## config.mk

```make
export PLATFORM = ihp-sg13g2
export DESIGN_NAME = freq_div_monitor
export DESIGN_NICKNAME = d
export VERILOG_FILES = /design/src/rtl/freq_div_pkg.sv /design/src/rtl/sync_edge_det.sv /design/src/rtl/freq_div_monitor.sv
export SDC_FILE = /design/constraint.sdc
export NUM_CORES = 1
export LEC_CHECK = 0
export BUFFER_PORTS_ARGS = -buffer_cell sg13g2_buf_2
export CAP_MARGIN = 25
export CORE_MARGIN = 20
export CORE_UTILIZATION = 52
export CTS_CLUSTER_DIAMETER = 120
export CTS_CLUSTER_SIZE = 5
export DETAILED_ROUTE_END_ITERATION = 10
export HOLD_SLACK_MARGIN = 0.12
export PLACE_DENSITY = 0.81
export SYNTH_ARGS = -nofsm -noshare
export SYNTH_HDL_FRONTEND = slang
export SYNTH_HIERARCHICAL = 1
export SYNTH_SLANG_ARGS = --single-unit
```

## constraint.sdc

```tcl
create_clock -name clk -period 1.3 [get_ports clk]
set_clock_uncertainty 0.2 [all_clocks]
set_input_delay 0.26 -clock clk [delete_from_list [all_inputs] [get_ports clk]]
set_output_delay 0.26 -clock clk [all_outputs]
set_load 0.01 [all_outputs]
```

## src/rtl/freq_div_pkg.sv

```systemverilog
// Shared state encoding and default parameters for the divided-clock monitor.
package freq_div_pkg;

  localparam int unsigned DEF_CNT_W      = 8;
  localparam int unsigned DEF_EXP_PERIOD = 7;
  localparam int unsigned DEF_TOL        = 0;
  localparam int unsigned DEF_LOCK_N     = 4;

  typedef enum logic [1:0] {
    ST_IDLE = 2'd0,
    ST_ARM  = 2'd1,
    ST_RUN  = 2'd2
  } fdm_state_e;

endpackage

```

## src/rtl/sync_edge_det.sv

```systemverilog
// Two-flop synchroniser for an asynchronous input, plus a delayed copy for rising-edge detection.
module sync_edge_det (
  input  logic clk,
  input  logic rst_n,
  input  logic sig_in,
  output logic s2,
  output logic rise
);

  logic s1;
  logic prev;

  always_ff @(posedge clk) begin
    if (!rst_n) begin
      s1   <= 1'b0;
      s2   <= 1'b0;
      prev <= 1'b0;
    end else begin
      s1   <= sig_in;
      s2   <= s1;
      prev <= s2;
    end
  end

  assign rise = s2 & ~prev;

endmodule

```

## src/rtl/freq_div_monitor.sv

```systemverilog
// Measures period and high time of a divided clock, flags ratio/duty errors and tracks lock.
module freq_div_monitor
  import freq_div_pkg::*;
#(
  parameter int unsigned CNT_W      = DEF_CNT_W,
  parameter int unsigned EXP_PERIOD = DEF_EXP_PERIOD,
  parameter int unsigned TOL        = DEF_TOL,
  parameter int unsigned LOCK_N     = DEF_LOCK_N
) (
  input  logic             clk,
  input  logic             rst_n,
  input  logic             en,
  input  logic             sig_in,
  output logic             meas_valid,
  output logic [CNT_W-1:0] period,
  output logic [CNT_W-1:0] high_time,
  output logic             period_err,
  output logic             duty_err,
  output logic             lock,
  output logic             timeout
);

  localparam logic [CNT_W-1:0]  CNT_MAX  = {CNT_W{1'b1}};
  localparam int unsigned       GCNT_W   = $clog2(LOCK_N + 1);
  localparam logic [GCNT_W-1:0] GCNT_MAX = GCNT_W'(LOCK_N);
  localparam int unsigned       DUTY_LO  = EXP_PERIOD / 2;
  localparam int unsigned       DUTY_HI  = (EXP_PERIOD + 1) / 2;

  fdm_state_e        state_q, state_d;
  logic [CNT_W-1:0]  pcnt_q, pcnt_d;
  logic [CNT_W-1:0]  hcnt_q, hcnt_d;
  logic [GCNT_W-1:0] gcnt_q, gcnt_d;
  logic [GCNT_W-1:0] gcnt_inc;
  logic [CNT_W-1:0]  period_d, high_time_d;
  logic              period_err_d, duty_err_d, lock_d, meas_valid_d, timeout_d;
  logic              period_bad, duty_bad;
  logic              s2, rise;

  sync_edge_det u_sync (
    .clk    (clk),
    .rst_n  (rst_n),
    .sig_in (sig_in),
    .s2     (s2),
    .rise   (rise)
  );

  // Error checks on the count that is about to be latched as a measurement.
  always_comb begin
    if (32'(pcnt_q) > EXP_PERIOD) begin
      period_bad = (32'(pcnt_q) - EXP_PERIOD) > TOL;
    end else begin
      period_bad = (EXP_PERIOD - 32'(pcnt_q)) > TOL;
    end
    duty_bad = (32'(hcnt_q) < DUTY_LO) || (32'(hcnt_q) > DUTY_HI);
  end

  assign gcnt_inc = (gcnt_q == GCNT_MAX) ? gcnt_q : gcnt_q + GCNT_W'(1);

  always_comb begin
    state_d      = state_q;
    pcnt_d       = pcnt_q;
    hcnt_d       = hcnt_q;
    gcnt_d       = gcnt_q;
    period_d     = period;
    high_time_d  = high_time;
    period_err_d = period_err;
    duty_err_d   = duty_err;
    lock_d       = lock;
    meas_valid_d = 1'b0;
    timeout_d    = 1'b0;

    if (!en) begin
      state_d = ST_IDLE;
      pcnt_d  = '0;
      hcnt_d  = '0;
      gcnt_d  = '0;
      lock_d  = 1'b0;
    end else begin
      unique case (state_q)
        ST_IDLE: begin
          pcnt_d  = '0;
          hcnt_d  = '0;
          state_d = ST_ARM;
        end
        ST_ARM: begin
          if (rise) begin
            pcnt_d  = CNT_W'(1);
            hcnt_d  = CNT_W'(1);
            state_d = ST_RUN;
          end
        end
        ST_RUN: begin
          // A rise on the saturating cycle still yields a normal measurement.
          if (rise) begin
            period_d     = pcnt_q;
            high_time_d  = hcnt_q;
            period_err_d = period_bad;
            duty_err_d   = duty_bad;
            meas_valid_d = 1'b1;
            pcnt_d       = CNT_W'(1);
            hcnt_d       = CNT_W'(1);
            if (period_bad || duty_bad) begin
              gcnt_d = '0;
              lock_d = 1'b0;
            end else begin
              gcnt_d = gcnt_inc;
              lock_d = (gcnt_inc == GCNT_MAX);
            end
          end else if (pcnt_q == CNT_MAX) begin
            timeout_d = 1'b1;
            gcnt_d    = '0;
            lock_d    = 1'b0;
            pcnt_d    = '0;
            hcnt_d    = '0;
            state_d   = ST_ARM;
          end else begin
            pcnt_d = pcnt_q + CNT_W'(1);
            hcnt_d = hcnt_q + CNT_W'(s2);
          end
        end
        default: state_d = ST_IDLE;
      endcase
    end
  end

  always_ff @(posedge clk) begin
    if (!rst_n) begin
      state_q    <= ST_IDLE;
      pcnt_q     <= '0;
      hcnt_q     <= '0;
      gcnt_q     <= '0;
      period     <= '0;
      high_time  <= '0;
      period_err <= 1'b0;
      duty_err   <= 1'b0;
      lock       <= 1'b0;
      meas_valid <= 1'b0;
      timeout    <= 1'b0;
    end else begin
      state_q    <= state_d;
      pcnt_q     <= pcnt_d;
      hcnt_q     <= hcnt_d;
      gcnt_q     <= gcnt_d;
      period     <= period_d;
      high_time  <= high_time_d;
      period_err <= period_err_d;
      duty_err   <= duty_err_d;
      lock       <= lock_d;
      meas_valid <= meas_valid_d;
      timeout    <= timeout_d;
    end
  end

endmodule

```

Word-level counts from Yosys, hierarchy flattened:

Index checks and enable logic that the tools add are counted.

* register bits after elaboration: 45
* input port bits: 4
* output and inout port bits: 21
* word-level logic and storage cells: 70

* add/sub/neg operators: 5
* magnitude comparators: 5
* eq/ne operators: 8
* mux-type cells: 21
* bitwise logic cells: 5
* reduce and logical (&&, ||, !) cells: 12

Operators by type and width (number)
* $gt 32x1->1 const B: 2
* $pmux 8 s3: 2
* $mux 8: 5
* $gt 8x3->1 const B: 2
* $mux 3: 4
* $reduce_and 3->1: 3
* $sub 3x8->9 const A: 1
* $sub 8x3->9 const B: 1
* $add 8x1->8: 1
* $add 8x1->8 const B: 1
* $eq 8x8->1 const B: 1
* $lt 8x2->1 const B: 1
* $eq 3x3->1 const B: 2
* $mux 1: 6
* $mux 2: 3
* $ne 2x2->1 const B: 3
* $pmux 2 s3: 1
* $reduce_and 2->1: 3
* $not 1->1: 4
* $reduce_or 4->1: 1
* $add 3x1->3 const B: 1
* $reduce_bool 3->1: 1
* $eq 2x1->1 const B: 1
* $eq 2x2->1 const B: 1
* other kinds (4): 5

Logic depth before layout (Yosys ltp):

Gate-level depths: netlist (run 1).

* depth after elaboration: 6
* depth in mapped cells: 7
* depth with buffers taken out: 6

Modules after synthesis:

The synthesis (run 1) kept the hierarchy.

By module, submodules not included
* freq_div_monitor: times used 1, cells an instance 224, area an instance 3755.7 um^2, sequential area each 2057.5 um^2
* sync_edge_det: times used 1, cells an instance 8, area an instance 194.1 um^2, sequential area each 147.0 um^2

Least setup slack after synthesis (run 1):

No wires, ideal clock.

* kind: reg-to-reg
* start: register u_sync.s2
* end: register hcnt_q[1]
* library setup time: 129 ps
* arrival: 1005 ps
* data required time: 971 ps
* setup slack: -34 ps
* stages on the path, launching flop included: 7
* buffers on the path: 0
* period minus slack after synthesis: 1334 ps
* cells stage by stage: dfrbpq_1 nor2b_2 nand2b_1 a21oi_2 nand2b_2 o21ai_1 nor2_1

* elaborated cells between the ends (all ways): 7
* those cells by class: add/sub: 1; eq/ne: 1; mux: 3; bitwise: 1; reduce/logical: 1

RTL lines
* start, declared: line sync_edge_det.sv:6 `output logic s2,`
* start signal, assigned: line sync_edge_det.sv:16 `s2 <= 1'b0;`
* start signal, assigned: line sync_edge_det.sv:20 `s2 <= s1;`
* $and 1x1->1 (*): line sync_edge_det.sv:25 `assign rise = s2 & ~prev;`
* net rise: line freq_div_monitor.sv:37 `logic s2, rise;`
* $mux 8 / $ne 2x2->1 (equally long branches)
* $pmux 8 s3 / $reduce_and 2->1 (equally long branches)
* end signal, assigned: line freq_div_monitor.sv:142 `hcnt_q <= hcnt_d;`
* end, declared: line freq_div_monitor.sv:31 `logic [CNT_W-1:0] hcnt_q, hcnt_d;`

The timed path passes the listed nets; every way through them passes the cells marked *.
A chain may end at the register's enable or synchronous reset.

Worst setup path after layout (run 1):

* start: input port rst_n
* end: register u_sync.s1

RTL lines
* start, declared: line freq_div_monitor.sv:11 `input logic rst_n,`
* end signal, assigned: line sync_edge_det.sv:19 `s1 <= sig_in;`
* end, declared: line sync_edge_det.sv:10 `logic s1;`

No word-level cell between the ends.

==> results of run 1 <==
[cells in the final DEF, fill, tap and decap left out, types with 7 or more instances in the layout]
cell,n
tiehi,45
buf_1,39
dfrbpq_1,38
buf_2,30
a21oi_1,28
nand2_1,27
nor2_1,22
nand2b_1,20
dlygate4sd3_1,19
inv_1,10
xor2_1,10
buf_4,9
nand4_1,8
and2_1,7
dfrbpq_2,7
[power groups by stage]
stage / Clock [mW] / Combinational [mW] / Sequential (mW)
floorplan: 0 / 0.0361 / 1.90
CTS: 0.611 / 0.0584 / 1.88
global route: 0.667 / 0.0739 / 1.87
detailed placement: 0 / 0.0507 / 1.90
global placement: 0 / 0.0500 / 1.90
finish: 0.605 / 0.0659 / 1.88
[area by class of cell]
cell class,instances,area share [%]
Clock inverter,3,0.3044
Clock buffer,13,2.976
Timing Repair Buffer,89,17.79
Tie cell,45,6.087
Inverter,8,0.8455
Multi-Input combinational cell,169,30.67
Sequential cell,45,41.33
[layer usage]
metal	up-vias	routed length [µm]	GRT usage, %
Metal5	-	0	0
Metal4	0	298	0
Metal2	825	3827	16.00
Metal1	1042	-	-
Metal3	54	2827	8.850
[worst max path at each step]
| stage | from | to | slack [ps] | depth (start not counted) |
|---|---|---|---|---|
| final | rst_n | u_sync/s1$_SDFF_PN0_ | 20 | 4 |
| after detailed placement | u_sync/s2$_SDFF_PN0_ | hcnt_q[7]$_SDFFE_PN0P_ | 2 | 6 |
| after floorplan | u_sync/s2$_SDFF_PN0_ | hcnt_q[1]$_SDFFE_PN0P_ | 20 | 6 |
| after global routing | pcnt_q[0]$_SDFFE_PN0P_ | gcnt_q[1]$_SDFFE_PN0P_ | -60 | 6 |
| after global placement | u_sync/s2$_SDFF_PN0_ | period[1]$_SDFFE_PN0P_ | 7 | 7 |
| after CTS | u_sync/s2$_SDFF_PN0_ | pcnt_q[7]$_SDFFE_PN0P_ | 4 | 6 |
[repair_timing]
action	CTS	global route
hold buffers	19	0
pin swaps	3	10
setup buffers	3	10
gates resized for setup	2	17
endpoints found under the setup margin	7	37
hold endpoints to repair	19	0
[worst reg2reg max path, stage by stage, from the launching register on]
cell and delay (ps):
dfrbpq_2 210, and2_2 110, nand4_1 190, nor4_2 120, buf_2 140, nand4_1 110
a21oi_1 90
[synthesized netlist by cell type (3+ instances only)]
cell	count
dfrbpq_1	45
a21oi_1	31
nand2_1	30
nor2_1	22
nand2b_1	21
xor2_1	10
inv_1	8
nand4_1	8
and2_1	7
nand3_1	6
o21ai_1	6
buf_2	5
a22oi_1	4
xnor2_1	3
[registers in the layout, indices dropped and copies added, names as in the netlist, 2 cells and up]
name / count
gcnt_q: 3
hcnt_q: 8
state_q: 2
high_time: 8
pcnt_q: 8
period: 8
[stage by stage]
| stage | setup slack (ps) | total power [mW] | utilization, % | TNS (ps) | instances |
|---|---|---|---|---|---|
| after detailed placement | 2.331 | 1.953 | 65.49 | 0 | 324 |
| final | 19.97 | 2.548 | 74.26 | 0 | 372 |
| after global routing | -61.96 | 2.616 | 74.26 | -158.4 | 372 |
| after CTS | 3.833 | 2.547 | 72.58 | 0 | 362 |
| after floorplan | 19.13 | 1.936 | - | 0 | 275 |
| after global placement | 7.031 | 1.952 | 65.49 | 0 | 324 |
[cells by family (layout without fill, tap and decap cells)]
family                 Yosys count  after routing
AND/OR/NAND/NOR                111            111
XOR/XNOR                        13             13
other                            2             45
flip-flops                      45             45
buffers and inverters           16            113
AO/OA/AOI/OAI                   45             45
==> key figures, run 1 <==
Yosys
  – Simple-gate share of the synthesized area: 25.08%
  – XOR/XNOR Fraction of Synth Area: 4.777%
  – Synth cell types: 30
  – Yosys reg bits: 45
  – Top post-synthesis cells by area: dfrbpq_1, a21oi_1, nand2_1
  – Proportion of synthesized area in mux cells: 0%
  – Compound-Gate Fraction of Synth Area: 10.98%
  – Number of warnings issued by yosys: 4
  – Yosys top cell by area: dfrbpq_1
  – Largest family of logic cells by synthesized area: simple AND/OR/NAND/NOR gates
  – Mapped Cells: 232
  – Top FF cell, synth: dfrbpq_1
  – Register area share after synthesis: 55.81%
  – Mapped Area: 0.003950 mm²
  – Synthesized area per cell: 17.03 µm²
  – Yosys top cell area share: 55.81%

Min path
  – Hold WC Path Type: reg -> reg
  – WHS Endpoint: high_time[7]$_SDFFE_PN0P_
  – WHS Path Cells: 2
  – Hold path start: hcnt_q[7]$_SDFFE_PN0P_

Layout
  – Area of the multi-input gates: 0.001646 mm²
  – Layout Nets: 371
  – Fillers: 323
  – N_diodes: 0
  – Register area: 0.002217 mm²
  – Share of cells above drive strength 1: 18.55%
  – Design Area, Final: 0.005365 mm²
  – Area delta synth->final: 35.83%

Power
  – Power Density: 474.9 mW/mm²
  – Leak: 148.2 nW
  – Switching fraction of total power: 13.96%
  – Seq pwr share: 73.7%
  – Clock network fraction of total power: 23.7%
  – Combinational share of power: 2.6%
  – Cell Int Power: 2.192 mW
  – Max IR drop VDD: 2740 µV
  – Switch Pwr: 355.8 µW

Floorplanning
  – Initial core utilization: 54.67%
  – Die Wd: 127.2 µm
  – FP Rows: 22
  – Core Footprint: 0.007225 mm²
  – Die Footprint: 0.01617 mm²
  – Die Ht: 127.2 µm
  – Tapcell Cnt: 0
  – # IOs: 25

STA
  – Finish-stage setup viols: 0
  – Endpoints failing hold: 0
  – Slew headroom: 92.77%
  – Worst-Margin Slew: 181.3 ps
  – Tcrit/Tclk final: 98.46%
  – Max-fanout violation count: 0
  – RSZ-0062 raised after global routing: true
  – Fmax: 781.2 MHz
  – Post-layout min period: 1280 ps
  – Hold_ws: 121.9 ps
  – Final Max Slew Viols: 0

Route
  – WL per Instance: 18.69 µm
  – Via-to-Cell Ratio: 5.164
  – Detailed Route Iter0 Violations: 60
  – Post-route ant nets: 0
  – Total Wirelength: 6953 µm
  – Drc violations: 0
  – Drt pass-1 iters: 4
  – Routed vias: 1,921

Clock network
  – Worst-path clk slew: 50 ps
  – Clock buffer depth: 2
  – Total clock sinks: 45
  – Total CTS buffers: 9
  – CTS tree: built
  – H-Tree Depth: 3
  – Worst-Skew Late Latency: 230 ps
  – Root Buffer: buf_4

Worst setup path
  – Top cell by count, worst path: dlygate4sd3_1
  – FF-to-FF End: gcnt_q[0]$_SDFFE_PN0P_
  – Worst setup SP type: input pin
  – CP max stage cell: dlygate4sd3_1
  – Worst EP arrival: 1200 ps
  – Worst R2R Setup Slack: 20 ps
  – R2R depth: 6
  – Critical path capture point type: flip-flop
  – Worst Path Required: 1220 ps
  – Slowest stage delay, CP: 370 ps
  – CP max FO: 6
  – Crit path cell chain: dlygate4sd3_1, buf_2, and2_1, dlygate4sd3_1
  – Worst Path Buf+Inv: 3
  – Reg2reg start: pcnt_q[0]$_SDFFE_PN0P_
  – CP top delay family: buffers and inverters
  – WS Path Type: in -> reg

Flow run
  – Max Cap Violations: 0

Global route
  – Initial antenna violation count: 0
  – Largest net degree at the start of global routing: 9
  – All-layer global routing usage: 5.984%
  – First-pass GRT wire length: 10,870 µm
  – Total grt overflow: 0
  – Vias in the first global route: 1,890

Placement
  – Post-place instance area: 0.004732 mm²
  – DP HPWL: 4739 µm
  – Port buffer count: 24
  – Routability congestion estimate: 0.4696

Status
  – Status: finished clean
No activity file was read; power rests on OpenSTA's default activity.
==> inputs of run 2 (changes only) <==
--- a/config.mk
+++ b/config.mk
@@ -14,6 +14,7 @@
 export DETAILED_ROUTE_END_ITERATION = 10
 export HOLD_SLACK_MARGIN = 0.12
 export PLACE_DENSITY = 0.81
+export REMOVE_ABC_BUFFERS = 1
 export SYNTH_ARGS = -nofsm -noshare
 export SYNTH_HDL_FRONTEND = slang
 export SYNTH_HIERARCHICAL = 1
==> key figures, run 2 (synthesis results as in run 1) <==
Flow run
  – Max Cap Violations: 0 (unchanged)

Route
  – Total Wirelength: 7072 µm (+1.7%)
  – Post-route ant nets: 0 (unchanged)
  – Via-to-Cell Ratio: 5.290 (+2.4%)
  – Drc violations: 0 (unchanged)
  – Detailed Route Iter0 Violations: 97 (+62%)
  – Routed vias: 1,968 (+2.4%)
  – WL per Instance: 19.01 µm (+1.7%)
  – Drt pass-1 iters: 4 (unchanged)

Worst setup path
  – Worst setup SP type: flip-flop
  – Worst EP arrival: 1230 ps (+30 ps)
  – Crit path cell chain: buf_8, nand3_1, buf_2, a21oi_2, nand2b_2, o21ai_1, buf_4, nor2_2
  – CP startpoint: pcnt_q[0]$_SDFFE_PN0P_
  – WS Path Type: reg -> reg
  – FF-to-FF End: hcnt_q[4]$_SDFFE_PN0P_
  – Slowest stage delay, CP: 200 ps (-170 ps)
  – CP max stage cell: dfrbpq_2
  – R2R depth: 8 (+2)
  – CP endpoint: hcnt_q[4]$_SDFFE_PN0P_
  – Critical path capture point type: flip-flop
  – Worst Path Required: 1210 ps (about the same)
  – Reg2reg start: pcnt_q[0]$_SDFFE_PN0P_
  – Worst R2R Setup Slack: -20 ps (-40 ps)
  – CP max FO: 7 (+1)

Power
  – Pwr Total: 2.504 mW (-1.7%)
  – Leak: 149.3 nW (+0.71%)
  – Max IR drop VDD: 3993 µV (+46%)
  – Power Density: 467.9 mW/mm² (-1.5%)

STA
  – Fin Setup TNS: -100.1 ps (-100.1 ps)
  – Post-layout min period: 1317 ps (+36.85 ps)
  – Finish-stage setup viols: 8 (+8)
  – RSZ-0062 raised after global routing: true
  – Worst-Margin Slew: 165.3 ps (-16.10 ps)
  – Fmax: 759.4 MHz (-2.8%)
  – Tcrit/Tclk final: 101.3% (+2.8 points)
  – Slew headroom: 93.41% (+0.64 points)
  – Endpoints failing hold: 0 (unchanged)
  – Max-fanout violation count: 0 (unchanged)
  – PnR worst setup slack: -16.88 ps (-36.85 ps)
  – Final Max Slew Viols: 0 (unchanged)

Layout
  – Layout Nets: 375 (+1.1%)
  – Commonest cells after routing, fill and taps aside: tiehi, dfrbpq_1, buf_2, buf_1
  – Design Area, Final: 0.005352 mm² (-0.24%)
  – Area of the multi-input gates: 0.001667 mm² (+1.3%)
  – Fin util: 74.08% (-0.18 points)
  – Most common cell after layout, fill and taps aside: tiehi
  – Fin cells: 372 (unchanged)
  – N_diodes: 0 (unchanged)
  – Fillers: 321 (-0.62%)
  – Share of cells above drive strength 1: 20.16% (+1.6 points)
  – Register area: 0.002210 mm² (-0.33%)
  – Area delta synth->final: 35.51%

Floorplanning
  – # IOs: 25 (unchanged)
  – Die Footprint: 0.01617 mm² (unchanged)
  – Die Wd: 127.2 µm (unchanged)
  – Die Ht: 127.2 µm (unchanged)
  – Core Footprint: 0.007225 mm² (unchanged)
  – Initial core utilization: 54.67% (unchanged)
  – FP Rows: 22 (unchanged)
  – Tapcell Cnt: 0 (unchanged)

Clock network
  – Clock buffer depth: 2 (unchanged)
  – Root Buffer: buf_4
  – Total clock sinks: 45 (unchanged)
  – Worst-path clk slew: 50 ps (about the same)
  – H-Tree Depth: 3 (unchanged)
  – Total CTS buffers: 9 (unchanged)
  – Worst-Skew Late Latency: 230 ps (about the same)
  – CTS tree: built

Placement
  – Cell total after placement: 329 (+1.5%)
  – Routability congestion estimate: 0.4531 (-3.5%)
  – Port buffer count: 24 (unchanged)
  – Post-place instance area: 0.004708 mm² (-0.50%)
  – DP HPWL: 4904 µm (+3.5%)

Global route
  – First-pass GRT wire length: 11,170 µm (+2.7%)
  – Vias in the first global route: 1,922 (+1.7%)
  – Initial antenna violation count: 0 (unchanged)
  – Total grt overflow: 0 (unchanged)
  – All-layer global routing usage: 6.181% (+0.20 points)
  – Largest net degree at the start of global routing: 9 (unchanged)

Min path
  – Hold path start: period[3]$_SDFFE_PN0P_
  – Hold WC Path Type: reg -> reg

Status
  – Failing checks: negative setup slack
  – Status: complete, but fails checks
## run 2: cell types whose count changed in the layout (fill, tap and decap cells not counted), sizes merged
| cell | previous run | this run |
|---|---|---|
| buf | 83 | 85 |
| dlygate4sd3 | 19 | 17 |
## run 2: how the worst min path moves through the flow
stage                                endpoint  slack, ps  cells after the start
floorplan                u_sync/s2$_SDFF_PN0_         50                      1
detailed placement       u_sync/s2$_SDFF_PN0_         60                      1
global placement         u_sync/s2$_SDFF_PN0_         60                      1
CTS                 high_time[1]$_SDFFE_PN0P_        120                      2
global route           period[3]$_SDFFE_PN0P_        140                      2
finish                 period[3]$_SDFFE_PN0P_        120                      2
## run 2: timing repair
action	in CTS	in global routing
hold buffers	17	0
gates resized for setup	3	27
setup endpoints to repair	4	29
setup buffers	10	5
pin swaps	6	18
endpoints found under the hold margin	16	0
## run 2: final cells by class
cell class,instances,share of cell area [%]
clock buffers,9,2.441
clock inverters,3,0.3051
inverters,8,0.8136
multi-input cells,169,31.15
flip-flops and latches,45,41.29
tie cells,45,6.102
repair buffers,93,17.90
## run 2: power by group
part	internal [mW]	switching [mW]
combinational	0.0222	0.0444
clock	0.261	0.300
sequential	1.87	0.00254
total	2.16	0.347
## run 2: routing by layer
layer | share of wire [%] | vias up | wire length, µm | track usage, %
Metal1 | - | 1046 | - | -
Metal2 | 58 | 863 | 4075 | 17.53
Metal3 | 38 | 57 | 2678 | 8.382
Metal4 | 4.3 | 2 | 304 | 0
Metal5 | 0.18 | - | 13 | 0
## run 2: critical path, delay by kind of cell (launching register included)
| kind | cells | cell delay (ps) |
|---|---|---|
| AO/OA/AOI/OAI | 2 | 250 |
| buffers and inverters | 3 | 340 |
| flip-flops | 1 | 200 |
| AND/OR/NAND/NOR | 3 | 210 |
## run 2: through the flow
step | worst slack, ps | hold slack [ps]
after floorplan | -34.37 | 48.64
after global placement | -40.86 | 60.10
after detailed placement | -48.83 | 63.88
after CTS | -31.10 | 122.4
after global routing | -80.17 | 136.2
final | -16.88 | 121.1
==> inputs of run 3 (changes only) <==
--- a/config.mk
+++ b/config.mk
@@ -8,12 +8,12 @@
 export BUFFER_PORTS_ARGS = -buffer_cell sg13g2_buf_2
 export CAP_MARGIN = 25
 export CORE_MARGIN = 20
-export CORE_UTILIZATION = 52
+export CORE_UTILIZATION = 55
 export CTS_CLUSTER_DIAMETER = 120
 export CTS_CLUSTER_SIZE = 5
 export DETAILED_ROUTE_END_ITERATION = 10
 export HOLD_SLACK_MARGIN = 0.12
-export PLACE_DENSITY = 0.81
+export PLACE_DENSITY = 0.82
 export REMOVE_ABC_BUFFERS = 1
 export SYNTH_ARGS = -nofsm -noshare
 export SYNTH_HDL_FRONTEND = slang
==> constraint.sdc (replaced) <==
create_clock -name clk -period 1.4 [get_ports clk]
set_clock_uncertainty 0.2 [all_clocks]
set_input_delay 0.28 -clock clk [delete_from_list [all_inputs] [get_ports clk]]
set_output_delay 0.28 -clock clk [all_outputs]
set_load 0.01 [all_outputs]
==> key figures, run 3 (synthesis results as in run 1) <==
STA
  – PnR worst setup slack: 46.36 ps (+63.24 ps)
  – Fmax: 738.7 MHz (-2.7%)
  – Post-layout min period: 1354 ps (+36.76 ps)
  – Fin Setup TNS: 0 ps (+100.1 ps)
  – Worst-Margin Slew: 177.6 ps (+12.37 ps)
  – Hold_ws: 116.1 ps (-4.965 ps)
  – Endpoints failing hold: 0 (unchanged)
  – Slew headroom: 92.92% (-0.49 points)
  – Finish-stage setup viols: 0 (-8)
  – Final Max Slew Viols: 0 (unchanged)
  – Tcrit/Tclk final: 96.69% (-4.6 points)
  – Max-fanout violation count: 0 (unchanged)

Min path
  – WHS Path Cells: 2 (unchanged)
  – Hold WC Path Type: reg -> reg
  – Hold path start: period[0]$_SDFFE_PN0P_
  – WHS Endpoint: period[0]$_SDFFE_PN0P_

Route
  – Drc violations: 0 (unchanged)
  – Via-to-Cell Ratio: 5.392 (+1.9%)
  – Detailed Route Iter0 Violations: 123 (+27%)
  – WL per Instance: 20.56 µm (+8.1%)
  – Total Wirelength: 7236 µm (+2.3%)
  – Routed vias: 1,898 (-3.6%)
  – Post-route ant nets: 0 (unchanged)
  – Drt pass-1 iters: 4 (unchanged)

Power
  – Max IR drop VDD: 3133 µV (-22%)
  – Power Density: 453.6 mW/mm² (-3.1%)
  – Combinational share of power: 2.6% (about the same)
  – Pwr Total: 2.319 mW (-7.4%)
  – Switch Pwr: 318.5 µW (-8.3%)
  – Clock network fraction of total power: 22.3% (about the same)
  – Cell Int Power: 2.001 mW (-7.2%)
  – Switching fraction of total power: 13.74% (-0.14 points)
  – Leak: 128.2 nW (-14%)
  – Seq pwr share: 75.1% (+0.2 points)

Clock network
  – Root Buffer: buf_4
  – CTS tree: built
  – Total CTS buffers: 9 (unchanged)
  – Worst-path clk slew: 40 ps (about the same)
  – Worst-Skew Late Latency: 230 ps (about the same)
  – Total clock sinks: 45 (unchanged)
  – H-Tree Depth: 3 (unchanged)
  – Clock buffer depth: 2 (unchanged)

Global route
  – All-layer global routing usage: 6.355% (+0.17 points)
  – Vias in the first global route: 1,887 (-1.8%)
  – First-pass GRT wire length: 11,140 µm (-0.26%)
  – Total grt overflow: 0 (unchanged)
  – Initial antenna violation count: 0 (unchanged)
  – Largest net degree at the start of global routing: 9 (unchanged)

Worst setup path
  – Worst EP arrival: 1260 ps (+30 ps)
  – Worst R2R Setup Slack: 50 ps (+60 ps)
  – WS Path Type: reg -> reg
  – R2R depth: 6 (-2)
  – CP max FO: 6 (-1)
  – Critical path capture point type: flip-flop
  – Worst setup SP type: flip-flop
  – Reg2reg start: u_sync/s2$_SDFF_PN0_
  – FF-to-FF End: hcnt_q[7]$_SDFFE_PN0P_
  – Worst Path Required: 1300 ps (+90 ps)

Layout
  – Commonest cells after routing, fill and taps aside: tiehi, dfrbpq_1, nand2_1, a21oi_1, buf_2
  – Most common cell after layout, fill and taps aside: tiehi
  – Area delta synth->final: 29.44%
  – Layout Nets: 355 (-5.3%)
  – Share of cells above drive strength 1: 15.06% (-5.1 points)
  – Fin util: 76.24% (+2.2 points)
  – Fin cells: 352 (-5.4%)
  – N_diodes: 0 (unchanged)
  – Design Area, Final: 0.005113 mm² (-4.5%)

Placement
  – Post-place instance area: 0.004618 mm² (-1.9%)
  – DP HPWL: 4861 µm (-0.86%)
  – Routability congestion estimate: 0.4648 (+2.6%)
  – Post-Place Setup Slack: -49.52 ps (-0.6962 ps)
  – Cell total after placement: 315 (-4.3%)
  – Port buffer count: 24 (unchanged)

Flow run
  – Max Cap Violations: 0 (unchanged)

Floorplanning
  – Tapcell Cnt: 0 (unchanged)
  – Die Wd: 124.7 µm (-1.9%)
  – FP Rows: 21 (-4.5%)
  – Die Ht: 124.7 µm (-1.9%)
  – Core Footprint: 0.006706 mm² (-7.2%)
  – Die Footprint: 0.01556 mm² (-3.8%)
  – # IOs: 25 (unchanged)
  – Initial core utilization: 58.90% (+4.2 points)

Status
  – Status: finished clean
-- run 3: routing by layer --
metal / vias to the layer above / track usage, % / wire (µm)
Metal2: 829 / 17.88 / 4095
Metal5: - / 0 / 30
Metal4: 4 / 0 / 389
Metal1: 1005 / - / -
Metal3: 60 / 8.718 / 2720
-- run 3: area by class of cell --
class / count / area [µm²]
inverter: 8 / 43.55
fill: 294 / 1593
multi-input combinational: 169 / 1618
sequential: 45 / 2210
timing repair buffer: 73 / 767.5
clock buffer: 9 / 130.6
clock inverter: 3 / 16.33
tie: 45 / 326.6
-- run 3: power groups by stage --
stage | clock [mW] | sequential [mW] | combinational [mW]
after floorplan | 0 | 1.77 | 0.0293
after global placement | 0 | 1.76 | 0.0477
after detailed placement | 0 | 1.76 | 0.0479
after CTS | 0.532 | 1.74 | 0.0549
after global routing | 0.577 | 1.74 | 0.0677
final | 0.518 | 1.74 | 0.0603
-- run 3: worst max-delay path by stage --
stage | start | end | slack [ps]
floorplan | u_sync/s2$_SDFF_PN0_ | hcnt_q[1]$_SDFFE_PN0P_ | 70
global placement | pcnt_q[2]$_SDFFE_PN0P_ | gcnt_q[0]$_SDFFE_PN0P_ | -20
detailed placement | pcnt_q[2]$_SDFFE_PN0P_ | gcnt_q[0]$_SDFFE_PN0P_ | -50
CTS | pcnt_q[1]$_SDFFE_PN0P_ | gcnt_q[0]$_SDFFE_PN0P_ | 8
global route | u_sync/s2$_SDFF_PN0_ | hcnt_q[5]$_SDFFE_PN0P_ | -30
finish | u_sync/s2$_SDFF_PN0_ | hcnt_q[7]$_SDFFE_PN0P_ | 50
-- run 3: timing repair --
| item | in CTS | in global routing |
|---|---|---|
| resized for setup | 0 | 5 |
| setup buffers | 2 | 6 |
| hold buffers | 17 | 0 |
| endpoints found under the hold margin | 17 | 0 |
| setup endpoints to repair | 4 | 7 |
| pin swaps | 2 | 4 |
-- run 3: critical path, cell delays in order, from the launching register on --
cell      delay [ps]
dfrbpq_1         190
buf_1            140
nand4_1          200
a21oi_2          160
nand4_1          150
xor2_1           130
nor2_1            60
